**src/rtl/secuenciador_init_param.sv**
```systemverilog
// Parametrised RTC init sequencer: emits N_PARES (address, data) byte pairs
// over a valid/ready handshake, data from TABLA or from a start-time snapshot.
module secuenciador_init_param #(
    parameter int DATA_W  = 8,
    parameter int N_PARES = 11,
    parameter logic [2*DATA_W*N_PARES-1:0] TABLA =
        176'hF000_4300_4200_4100_2600_2500_2400_2300_2200_2100_0216,
    localparam int IW = (N_PARES > 1) ? $clog2(N_PARES) : 1
) (
    input  logic                      reloj,
    input  logic                      resetM,
    input  logic                      inicio,
    input  logic                      modo,
    input  logic                      cancelar,
    input  logic [DATA_W*N_PARES-1:0] datos_in,
    input  logic                      listo_bus,
    output logic [DATA_W-1:0]         Inicie,
    output logic                      es_dir,
    output logic                      valido,
    output logic [IW-1:0]             indice,
    output logic                      ocupado,
    output logic                      fin
);

    localparam logic [1:0] IDLE = 2'd0;
    localparam logic [1:0] DIR  = 2'd1;
    localparam logic [1:0] DATO = 2'd2;
    localparam logic [1:0] FIN  = 2'd3;

    localparam logic [IW-1:0] ULT = IW'(N_PARES - 1);

    logic [1:0]                estado;
    logic                      modo_r;
    logic [DATA_W*N_PARES-1:0] snap;
    logic [2*DATA_W-1:0]       par;
    logic [DATA_W-1:0]         dato;

    assign par  = TABLA[2*DATA_W*indice +: 2*DATA_W];
    assign dato = modo_r ? snap[DATA_W*indice +: DATA_W] : par[DATA_W-1:0];

    // Outputs decode from state only, so an async reset clears them at once.
    always_comb begin
        Inicie = '0;
        es_dir = 1'b0;
        valido = 1'b0;
        case (estado)
            DIR: begin
                Inicie = par[2*DATA_W-1:DATA_W];
                es_dir = 1'b1;
                valido = 1'b1;
            end
            DATO: begin
                Inicie = dato;
                valido = 1'b1;
            end
            default: ;
        endcase
    end

    assign ocupado = (estado != IDLE);
    assign fin     = (estado == FIN);

    always_ff @(posedge reloj or posedge resetM) begin
        if (resetM) begin
            estado <= IDLE;
            indice <= '0;
            modo_r <= 1'b0;
            snap   <= '0;
        end else begin
            case (estado)
                IDLE: begin
                    if (inicio && !cancelar) begin
                        estado <= DIR;
                        modo_r <= modo;
                        snap   <= datos_in;
                        indice <= '0;
                    end
                end
                DIR: begin
                    if (cancelar) begin
                        estado <= IDLE;
                        indice <= '0;
                    end else if (listo_bus) begin
                        estado <= DATO;
                    end
                end
                DATO: begin
                    // Abort wins over a transfer completing in the same cycle.
                    if (cancelar) begin
                        estado <= IDLE;
                        indice <= '0;
                    end else if (listo_bus) begin
                        if (indice == ULT) begin
                            estado <= FIN;
                        end else begin
                            indice <= indice + 1'b1;
                            estado <= DIR;
                        end
                    end
                end
                default: begin
                    estado <= IDLE;
                    indice <= '0;
                end
            endcase
        end
    end

endmodule

```
**config.mk**
```make
export PLATFORM = asap7
export DESIGN_NAME = secuenciador_init_param
export DESIGN_NICKNAME = d
export VERILOG_FILES = /design/src/rtl/secuenciador_init_param.sv
export SDC_FILE = /design/constraint.sdc
export NUM_CORES = 1
export LEC_CHECK = 0
export BUFFER_PORTS_ARGS = -buffer_cell BUFx2_ASAP7_75t_R
export CAP_MARGIN = 30
export CORE_ASPECT_RATIO = 1.4
export CORE_MARGIN = 1.5
export CORE_UTILIZATION = 39
export CORNER = BC
export CTS_BUF_LIST = BUFx16f_ASAP7_75t_R
export CTS_CLUSTER_SIZE = 14
export DETAILED_ROUTE_END_ITERATION = 8
export PLACE_DENSITY = 0.57
export SYNTH_ARGS = -nofsm -noshare
export SYNTH_HDL_FRONTEND = slang
export SYNTH_SLANG_ARGS = --single-unit
```
**constraint.sdc**
```tcl
# times in ps, capacitances in fF
create_clock -name reloj -period 563 [get_ports reloj]
set_clock_uncertainty 15 [all_clocks]
set_input_delay 168.9 -clock reloj [delete_from_list [all_inputs] [get_ports reloj]]
set_output_delay 168.9 -clock reloj [all_outputs]
set_load 1 [all_outputs]
```
==> flow_summary.yaml, run 1 <==
outcome:
  status: "finished, final reports clean"
finish:
  utilization_pct: 48.4
  final_net_count: 796
  area_delta_synth_final_pct: 21.5
  layout_commonest_cell: "NAND2x1"
  drive_above_1_share_pct: 39.0
  fill_cells: 1056
  diodes: 0
  final_cell_mix: "NAND2x1, BUFx2, OA21x2, DFFASRHQNx1, TIEHIx1"
power:
  leakage_nw: 47.6
  totalPowerFinal_mw: 0.872
  peakVddDrop_mv: 2.60
  power_density_mw_per_mm2: 9480
worst_setup_path:
  r2r_setup_slack_ps: 259
  cp-start-kind: "flip-flop"
  worstPathArrival_ps: 297
  worstPathMaxFanout: 28
  crit_start: "indice[0]$_DFFE_PP0P_"
  reg2reg_to: "snap[33]$_DFFE_PP0P_"
  reg2reg_from: "estado[0]$_DFFE_PP0P_"
  rr_worst_depth: 5
  worstPathRequired_ps: 379
  criticalPathCategory: "reg2out"
  critical_path.endpoint: "Inicie[2]"
  critPathCaptureType: "output pin"
grt:
  track_usage_pct: 7.57
  grt_pass1_wl_mm: 2.76
  grt_max_degree: 75
  gr-total-overflow: 0
  grt_pass1_vias: 5131
placement:
  gp_congestion: 0.531
  place_ws_ps: 122
  dp_hpwl_mm: 1.36
  io_buffers: 109
sta:
  max_slew_margin_pct: 41.0
  rsz0062_at_grt: "false"
  hold_viol_final: 0
  layout_setup_ws_ps: 82.0
  drv_slew: 0
  finalSetupViolations: 0
  fin_tns_setup_ps: 0
  worst_pin_slew_ps: 189
  clock.fmax_ghz: 2.08
  finalCriticalPeriod_ps: 481
  finalCritPeriodShare_pct: 85.4
detailed_routing:
  via_per_inst: 6.48
  ant_nets: 0
  drt_pass1_iterations: 5
  via_count: 5362
  routed-wl-m4_um: 129
  wl_per_cell_um: 2.15
  m2_length_um: 670
  drc: 0
  detail_route.iter0.violations: 140
  dr_wl_m3_um: 899
  routed_wl_mm: 1.78
clock_tree:
  cts_resized: 0
  clk_pin_slew_ps: 10
  holdBufCountCts: 0
  root_buffer: "BUFx16f"
  cts_made_buffers: 9
  h-tree-depth: 3
  clockBufferDepth: 2
  cts.sinks: 95
  cts_setup_buffers: 0
  clkLatencyLatePin_ps: 38
  cts_tree: "built"
yosys:
  ys_seq_area_share_pct: 47.6
  synthTopCellsByArea: "DFFASRHQNx1, NAND2x1, OA21x2"
  syn_avg_cell_area_sq_um: 0.146
  yosysTopAreaCell: "DFFASRHQNx1"
  async_reset_ff_share_pct: 100
  netlist.area_leader.share_pct: 47.6
  syn_inst: 520
  synth_cell_types: 32
  synth_area_sq_um: 75.7
  synthFlopType: "DFFASRHQNx1"
  yosys_warnings: 1
  ys_ff_latch: 95
floorplanning:
  core-area_sq_um: 190
  num_io_pins: 110
  die_width_um: 14.8
  num_rows: 60
  initial_core_util_pct: 39.9
  die_h_um: 19.5
  die_area_sq_um: 288
hold_path:
  hold_class: "reg2reg"
job:
  cap_violations: 0
-- worst min-delay path by stage --
stage	start	end	cells past startpoint
after floorplan	snap[16]$_DFFE_PP0P_	snap[16]$_DFFE_PP0P_	2
after global placement	snap[32]$_DFFE_PP0P_	snap[32]$_DFFE_PP0P_	2
after detailed placement	snap[32]$_DFFE_PP0P_	snap[32]$_DFFE_PP0P_	2
after CTS	snap[32]$_DFFE_PP0P_	snap[32]$_DFFE_PP0P_	2
after global routing	snap[47]$_DFFE_PP0P_	snap[47]$_DFFE_PP0P_	2
final	snap[32]$_DFFE_PP0P_	snap[32]$_DFFE_PP0P_	2
-- worst max-delay path, stage by stage (launching register included) --
cell	delay, ps
DFFASRHQNx1	87
INVx3	50
AND3x1	23
OR4x1	26
OA211x2	27
OR4x1	27
BUFx2	15
-- Yosys cell counts (4+ instances only) --
| cell | n |
|---|---|
| BUFx2 | 19 |
| AND2x2 | 14 |
| DFFASRHQNx1 | 95 |
| AO32x1 | 12 |
| OR4x1 | 9 |
| AOI21x1 | 6 |
| INVx1 | 32 |
| NOR2x1 | 10 |
| AO221x1 | 4 |
| AND3x1 | 10 |
| NAND2x1 | 120 |
| OA211x2 | 14 |
| OR3x1 | 11 |
| OA21x2 | 97 |
| BUFx3 | 11 |
| AO21x1 | 16 |
| OR2x2 | 6 |
| OAI21x1 | 5 |
| BUFx4f | 6 |
-- routing by layer --
metal | share of wire, % | global-route usage, % | up-vias
M7 | 0 | 0 | -
M5 | 4.5 | 2.66 | 0
M4 | 7.2 | 2.46 | 65
M6 | 0 | 0 | 0
M1 | - | - | 2028
M3 | 50 | 15.5 | 269
M2 | 38 | 16.4 | 3000
-- sequential cells by signal (all words and copies together), names as in the netlist --
signal / cells
estado: 2
indice: 4
modo_r: 1
snap: 88
-- stage by stage --
stage          hold slack, ps  cell area (sq um)  std cells
4_1_cts                  33.2               92.0        827
3_5_place_dp             32.6               88.6        811
2_1_floorplan            30.8               79.8        614
6_report                 33.0               92.0        827
5_1_grt                  34.6               92.0        827
3_3_place_gp             32.8               88.6        811
-- where the power goes --
group | internal [mW] | switching [mW] | total (mW) | leakage (nW)
Clock | 0.150 | 0.105 | 0.255 | 3.25
Sequential | 0.291 | 0.0482 | 0.339 | 11.6
Combinational | 0.152 | 0.126 | 0.278 | 32.8
Total | 0.593 | 0.279 | 0.872 | 47.6
-- logic make-up (layout without fill, tap and decap cells) --
kind of cell	after synthesis	in the layout	synth area share, %
simple gates	186	186	22.0
xor+xnor	1	1	0.212
other cells	1	95	0.0578
fa+ha+maj	1	1	0.173
compound gates	161	161	23.1
flops	95	95	47.6
buf+inv	75	168	6.94
-- final cells by class --
type,count,area (sq um),share of cell area [%]
Sequential cell,95,36.0,39.2
Multi-Input combinational cell,349,34.4,37.4
Timing Repair Buffer,116,8.85,9.62
Tie cell,95,4.16,4.52
Tap cell,120,3.50,3.80
Clock buffer,9,2.89,3.14
Inverter,36,1.66,1.81
Clock inverter,7,0.481,0.523
Power figures use the tool's default switching activity.
==> run 2: changes to the inputs <==
--- a/config.mk
+++ b/config.mk
@@ -15,6 +15,7 @@
 export CTS_CLUSTER_SIZE = 14
 export DETAILED_ROUTE_END_ITERATION = 8
 export PLACE_DENSITY = 0.57
+export RECOVER_POWER = 50
 export SYNTH_ARGS = -nofsm -noshare
 export SYNTH_HDL_FRONTEND = slang
 export SYNTH_SLANG_ARGS = --single-unit
==> run 2 against run 1 <==
The run now ends with max-capacitance violations, max-slew violations unresolved. Sequential power barely moved. Clock power barely moved. Critical path depth did not move. Fmax fell by 3.9%. Design area fell by 0.14%. Count of clock-buffer cells in the layout did not move. Via count barely moved. Total power rose by 0.38%. Largest cell class unchanged. Largest power group unchanged.
==> flow_summary.yaml, run 2 (same netlist as run 1, synthesis figures left out) <==
sta:
  fin_tns_setup_ps: 0
  max_slew_margin_pct: -53.8
  finalCritPeriodShare_pct: 88.9
  clock.fmax_ghz: 2.00
  hold_viol_final: 0
  finalCriticalPeriod_ps: 500
  drv_slew: 75
  worst_pin_slew_ps: 492
  finalSetupViolations: 0
  rsz0062_at_grt: "false"
hold_path:
  holdPathStages: 2
  hold_end: "snap[32]$_DFFE_PP0P_"
  hold_start: "snap[32]$_DFFE_PP0P_"
  hold_class: "reg2reg"
placement:
  gp_congestion: 0.531
  dp_hpwl_mm: 1.36
  io_buffers: 109
finish:
  regArea_sq_um: 36.0
  final_cell_mix: "NAND2x1, BUFx2, OA21x2, DFFASRHQNx1, TIEHIx1"
  top_regs: "snap: 88 flops, indice: 4 flops, estado: 2 flops"
  area_delta_synth_final_pct: 21.3
  utilization_pct: 48.4
  multiInputGateArea_sq_um: 34.4
  largest_register_ffs: 88
  regMostFlops: "snap"
  final_net_count: 796
  layout_commonest_cell: "NAND2x1"
  fill_cells: 1057
  diodes: 0
  drive_above_1_share_pct: 38.8
floorplanning:
  core-area_sq_um: 190
  num_io_pins: 110
  initial_core_util_pct: 39.9
  die_width_um: 14.8
  die_h_um: 19.5
  die_area_sq_um: 288
  num_rows: 60
clock_tree:
  cts_tree: "built"
  cts_resized: 0
  holdBufCountCts: 0
  clockBufferDepth: 2
  clkLatencyLatePin_ps: 38
  cts_made_buffers: 9
  root_buffer: "BUFx16f"
  cts.sinks: 95
  h-tree-depth: 3
  clk_pin_slew_ps: 10
  cts_setup_buffers: 0
worst_setup_path:
  rr_worst_depth: 5
  criticalPathCategory: "in2reg"
  worstPathRequired_ps: 572
  cp-start-kind: "input pin"
  critPathCaptureType: "flip-flop"
  worstPathArrival_ps: 509
  reg2reg_from: "estado[0]$_DFFE_PP0P_"
  r2r_setup_slack_ps: 124
  slowest_stage: "OR3x1"
  reg2reg_to: "snap[43]$_DFFE_PP0P_"
  crit_path_max_incr_delay_ps: 176
  cp_cell_sequence: "BUFx2 > INVx1 > OR3x1 > BUFx6f > NAND2x1 > OA21x2"
  worstPathMaxFanout: 74
  crit_start: "inicio"
  worst-path-buf-inv: 3
  crit_family: "simple AND/OR/NAND/NOR gates"
outcome:
  status: "finished with violations"
  violations: "max-capacitance violations, max-slew violations"
grt:
  grt_pass1_wl_mm: 2.76
  track_usage_pct: 7.57
  grt_max_degree: 75
  gr-total-overflow: 0
  grt_pass1_vias: 5131
job:
  cap_violations: 1
detailed_routing:
  ant_nets: 0
  routed_wl_mm: 1.78
  drc: 0
  drt_pass1_iterations: 4
  detail_route.iter0.violations: 170
  via_count: 5366
  wl_per_cell_um: 2.15
  via_per_inst: 6.49
power:
  power_density_mw_per_mm2: 9530
  leakage_nw: 47.4
  peakVddDrop_mv: 2.61
run 2: cell types whose count changed in the layout (fill, tap and decap cells not counted):
cell    previous run  this run
BUFx2            109       110
BUFx6f             5         4
INVx1             32        33
INVx2              7         6
OR3x1             10        11
OR3x4              1         0
run 2: per-layer routing:
layer / up-vias / global-route usage, % / wire [um]
M1: 2028 / - / -
M2: 3010 / 16.4 / 665
M3: 263 / 15.5 / 904
M4: 65 / 2.46 / 125
M5: 0 / 2.66 / 81
M6: 0 / 0 / 0
M7: - / 0 / 0
run 2: where the power goes:
part / switching [mW] / internal [mW]
clock network: 0.105 / 0.150
logic: 0.126 / 0.155
registers: 0.0482 / 0.291
run 2: cell type report:
| cell class | count | share of cell area (%) |
|---|---|---|
| inverter | 36 | 1.79 |
| clock buffer | 9 | 3.14 |
| tap | 120 | 3.81 |
| multi-input combinational | 349 | 37.4 |
| clock inverter | 7 | 0.524 |
| timing repair buffer | 116 | 9.56 |
| tie | 95 | 4.52 |
| sequential | 95 | 39.2 |
run 2: worst max path at each step:
stage                                       to  slack [ps]  depth (start not counted)
after detailed placement             Inicie[2]         122                          6
final                     snap[43]$_DFFE_PP0P_          63                          6
after floorplan                      Inicie[2]         200                          6
after global routing      snap[42]$_DFFE_PP0P_          54                          6
after CTS                            Inicie[2]          78                          6
after global placement               Inicie[2]         126                          6
run 2: per-stage QoR:
| step | instances | hold WS (ps) | cell area (sq um) | worst slack [ps] | total power [mW] |
|---|---|---|---|---|---|
| 3_3_place_gp | 811 | 32.8 | 88.6 | 126 | 0.620 |
| 6_report | 827 | 33.0 | 91.8 | 62.7 | 0.875 |
| 2_1_floorplan | 614 | 30.8 | 79.8 | 200 | 0.584 |
| 3_5_place_dp | 811 | 32.6 | 88.6 | 122 | 0.622 |
| 5_1_grt | 827 | 34.6 | 91.8 | 54.3 | 0.902 |
| 4_1_cts | 827 | 33.2 | 92.0 | 77.5 | 0.877 |
run 2: worst min-delay path, delay by kind of cell (launching register included):
kind / cells / cell delay [ps]
compound gates: 1 / 11
simple gates: 1 / 7
flops: 1 / 41
==> run 3: changes to the inputs <==
--- a/config.mk
+++ b/config.mk
@@ -5,16 +5,17 @@
 export SDC_FILE = /design/constraint.sdc
 export NUM_CORES = 1
 export LEC_CHECK = 0
+export ABC_CLOCK_PERIOD_IN_PS = 563
 export BUFFER_PORTS_ARGS = -buffer_cell BUFx2_ASAP7_75t_R
 export CAP_MARGIN = 30
 export CORE_ASPECT_RATIO = 1.4
 export CORE_MARGIN = 1.5
-export CORE_UTILIZATION = 39
+export CORE_UTILIZATION = 61
 export CORNER = BC
 export CTS_BUF_LIST = BUFx16f_ASAP7_75t_R
 export CTS_CLUSTER_SIZE = 14
 export DETAILED_ROUTE_END_ITERATION = 8
-export PLACE_DENSITY = 0.57
+export PLACE_DENSITY = 0.83
 export RECOVER_POWER = 50
 export SYNTH_ARGS = -nofsm -noshare
 export SYNTH_HDL_FRONTEND = slang
==> run 3 against run 2 <==
The run still ends with max-capacitance violations, max-slew violations unresolved. Hold slack worse by 0.51 ps. Total power is 0.40% higher. Combinational power is 2% higher. Highest routed layer unchanged. Core utilization is 26 points higher. Cell count is 2.9% lower. First-iteration DRC count is 21% higher. Clock power hardly changed. Non-clock buffer count stayed put. Count of clock-buffer cells in the layout stayed put.
==> flow_summary.yaml, run 3 (same netlist as run 1, synthesis figures left out) <==
sta:
  drv_slew: 157
  clock.fmax_ghz: 1.95
  hold_viol_final: 0
  finalCritPeriodShare_pct: 91.0
  max_slew_margin_pct: -60.5
  finalCriticalPeriod_ps: 513
  rsz0062_at_grt: "false"
  fin_tns_setup_ps: 0
  worst_pin_slew_ps: 514
  finalSetupViolations: 0
  holdWs_ps: 32.5
detailed_routing:
  drt_pass1_iterations: 4
  detail_route.iter0.violations: 206
  ant_nets: 0
  drc: 0
  via_count: 5506
  routed_wl_mm: 1.69
  wl_per_cell_um: 2.10
  via_per_inst: 6.86
grt:
  grt_pass1_wl_mm: 2.65
  grt_max_degree: 96
  grt_pass1_vias: 5219
  gr-total-overflow: 0
  track_usage_pct: 10.2
finish:
  layout_commonest_cell: "NAND2x1"
  fill_cells: 676
  area_delta_synth_final_pct: 20.3
  drive_above_1_share_pct: 38.8
  utilization_pct: 74.8
  multiInputGateArea_sq_um: 34.4
  final_net_count: 796
  regArea_sq_um: 36.0
  final_cell_mix: "NAND2x1, BUFx2, OA21x2, DFFASRHQNx1, TIEHIx1"
  diodes: 0
  final_area_sq_um: 91.1
  regMostFlops: "snap"
  top_regs: "snap: 88 flops, indice: 4 flops, estado: 2 flops"
  largest_register_ffs: 88
placement:
  io_buffers: 109
  gp_congestion: 0.590
  dpl_cell_area_sq_um: 87.8
  dp_hpwl_mm: 1.27
job:
  cap_violations: 1
clock_tree:
  cts_tree: "built"
  clk_pin_slew_ps: 10
  h-tree-depth: 3
  cts_made_buffers: 9
  cts.sinks: 95
  clkLatencyLatePin_ps: 38
  root_buffer: "BUFx16f"
  holdBufCountCts: 0
  cts_resized: 0
  cts_setup_buffers: 0
  clockBufferDepth: 2
power:
  leakage_nw: 47.3
  peakVddDrop_mv: 4.19
  totalPowerFinal_mw: 0.879
  power_density_mw_per_mm2: 9650
floorplanning:
  die_width_um: 12.4
  num_rows: 48
  die_area_sq_um: 201
  die_h_um: 16.2
  core-area_sq_um: 122
  num_io_pins: 110
  initial_core_util_pct: 62.2
worst_setup_path:
  critPathCaptureType: "flip-flop"
  cp-start-kind: "input pin"
  criticalPathCategory: "in2reg"
  worstPathRequired_ps: 571
  worstPathArrival_ps: 520
  worstPathMaxFanout: 80
outcome:
  violations: "max-capacitance violations, max-slew violations"
  status: "finished with violations"
hold_path:
  hold_class: "reg2reg"
## run 3: path summary, 6_finish.rpt
check	startpoint	to	depth (start not counted)	slack, ps
min in group asynchronous	resetM	snap[66]$_DFFE_PP0P_	3	166
max reg2reg	estado[0]$_DFFE_PP0P_	snap[22]$_DFFE_PP0P_	5	113
min reg2reg	snap[22]$_DFFE_PP0P_	snap[22]$_DFFE_PP0P_	2	32
max	inicio	snap[22]$_DFFE_PP0P_	6	50
min	snap[22]$_DFFE_PP0P_	snap[22]$_DFFE_PP0P_	2	32
max in group asynchronous	resetM	estado[1]$_DFFE_PP0P_	3	249
## run 3: critical path, stage by stage
cell	delay [ps]
BUFx2	13
INVx1	6
OR3x1	194
BUFx3	76
NAND2x1	15
OA21x2	17
## run 3: area by class of cell
type,instances,area share [%]
sequential,95,39.5
multi-input combinational,349,37.7
timing repair buffer,116,9.56
tie,95,4.56
clock buffer,9,3.17
tap,96,3.07
inverter,36,1.81
clock inverter,7,0.544
## run 3: report_power, final
part / internal, mW / leakage (nW) / switching (mW)
registers: 0.292 / 11.6 / 0.0425
logic: 0.154 / 32.4 / 0.134
clock network: 0.151 / 3.26 / 0.106
total: 0.596 / 47.3 / 0.282
## run 3: per-stage QoR
stage | std cells | setup WS (ps)
2_1_floorplan | 614 | 200
3_3_place_gp | 787 | 131
5_1_grt | 803 | 47.5
3_5_place_dp | 787 | 125
6_report | 803 | 50.5
4_1_cts | 803 | 81.6
## run 3: layer usage
| layer | vias up | track usage (%) | wire (um) |
|---|---|---|---|
| M2 | 2970 | 20.9 | 516 |
| M3 | 425 | 21.6 | 870 |
| M6 | 0 | 0 | 0 |
| M4 | 83 | 3.03 | 196 |
| M1 | 2028 | - | - |
| M7 | - | 0 | 0 |
| M5 | 0 | 4.22 | 102 |
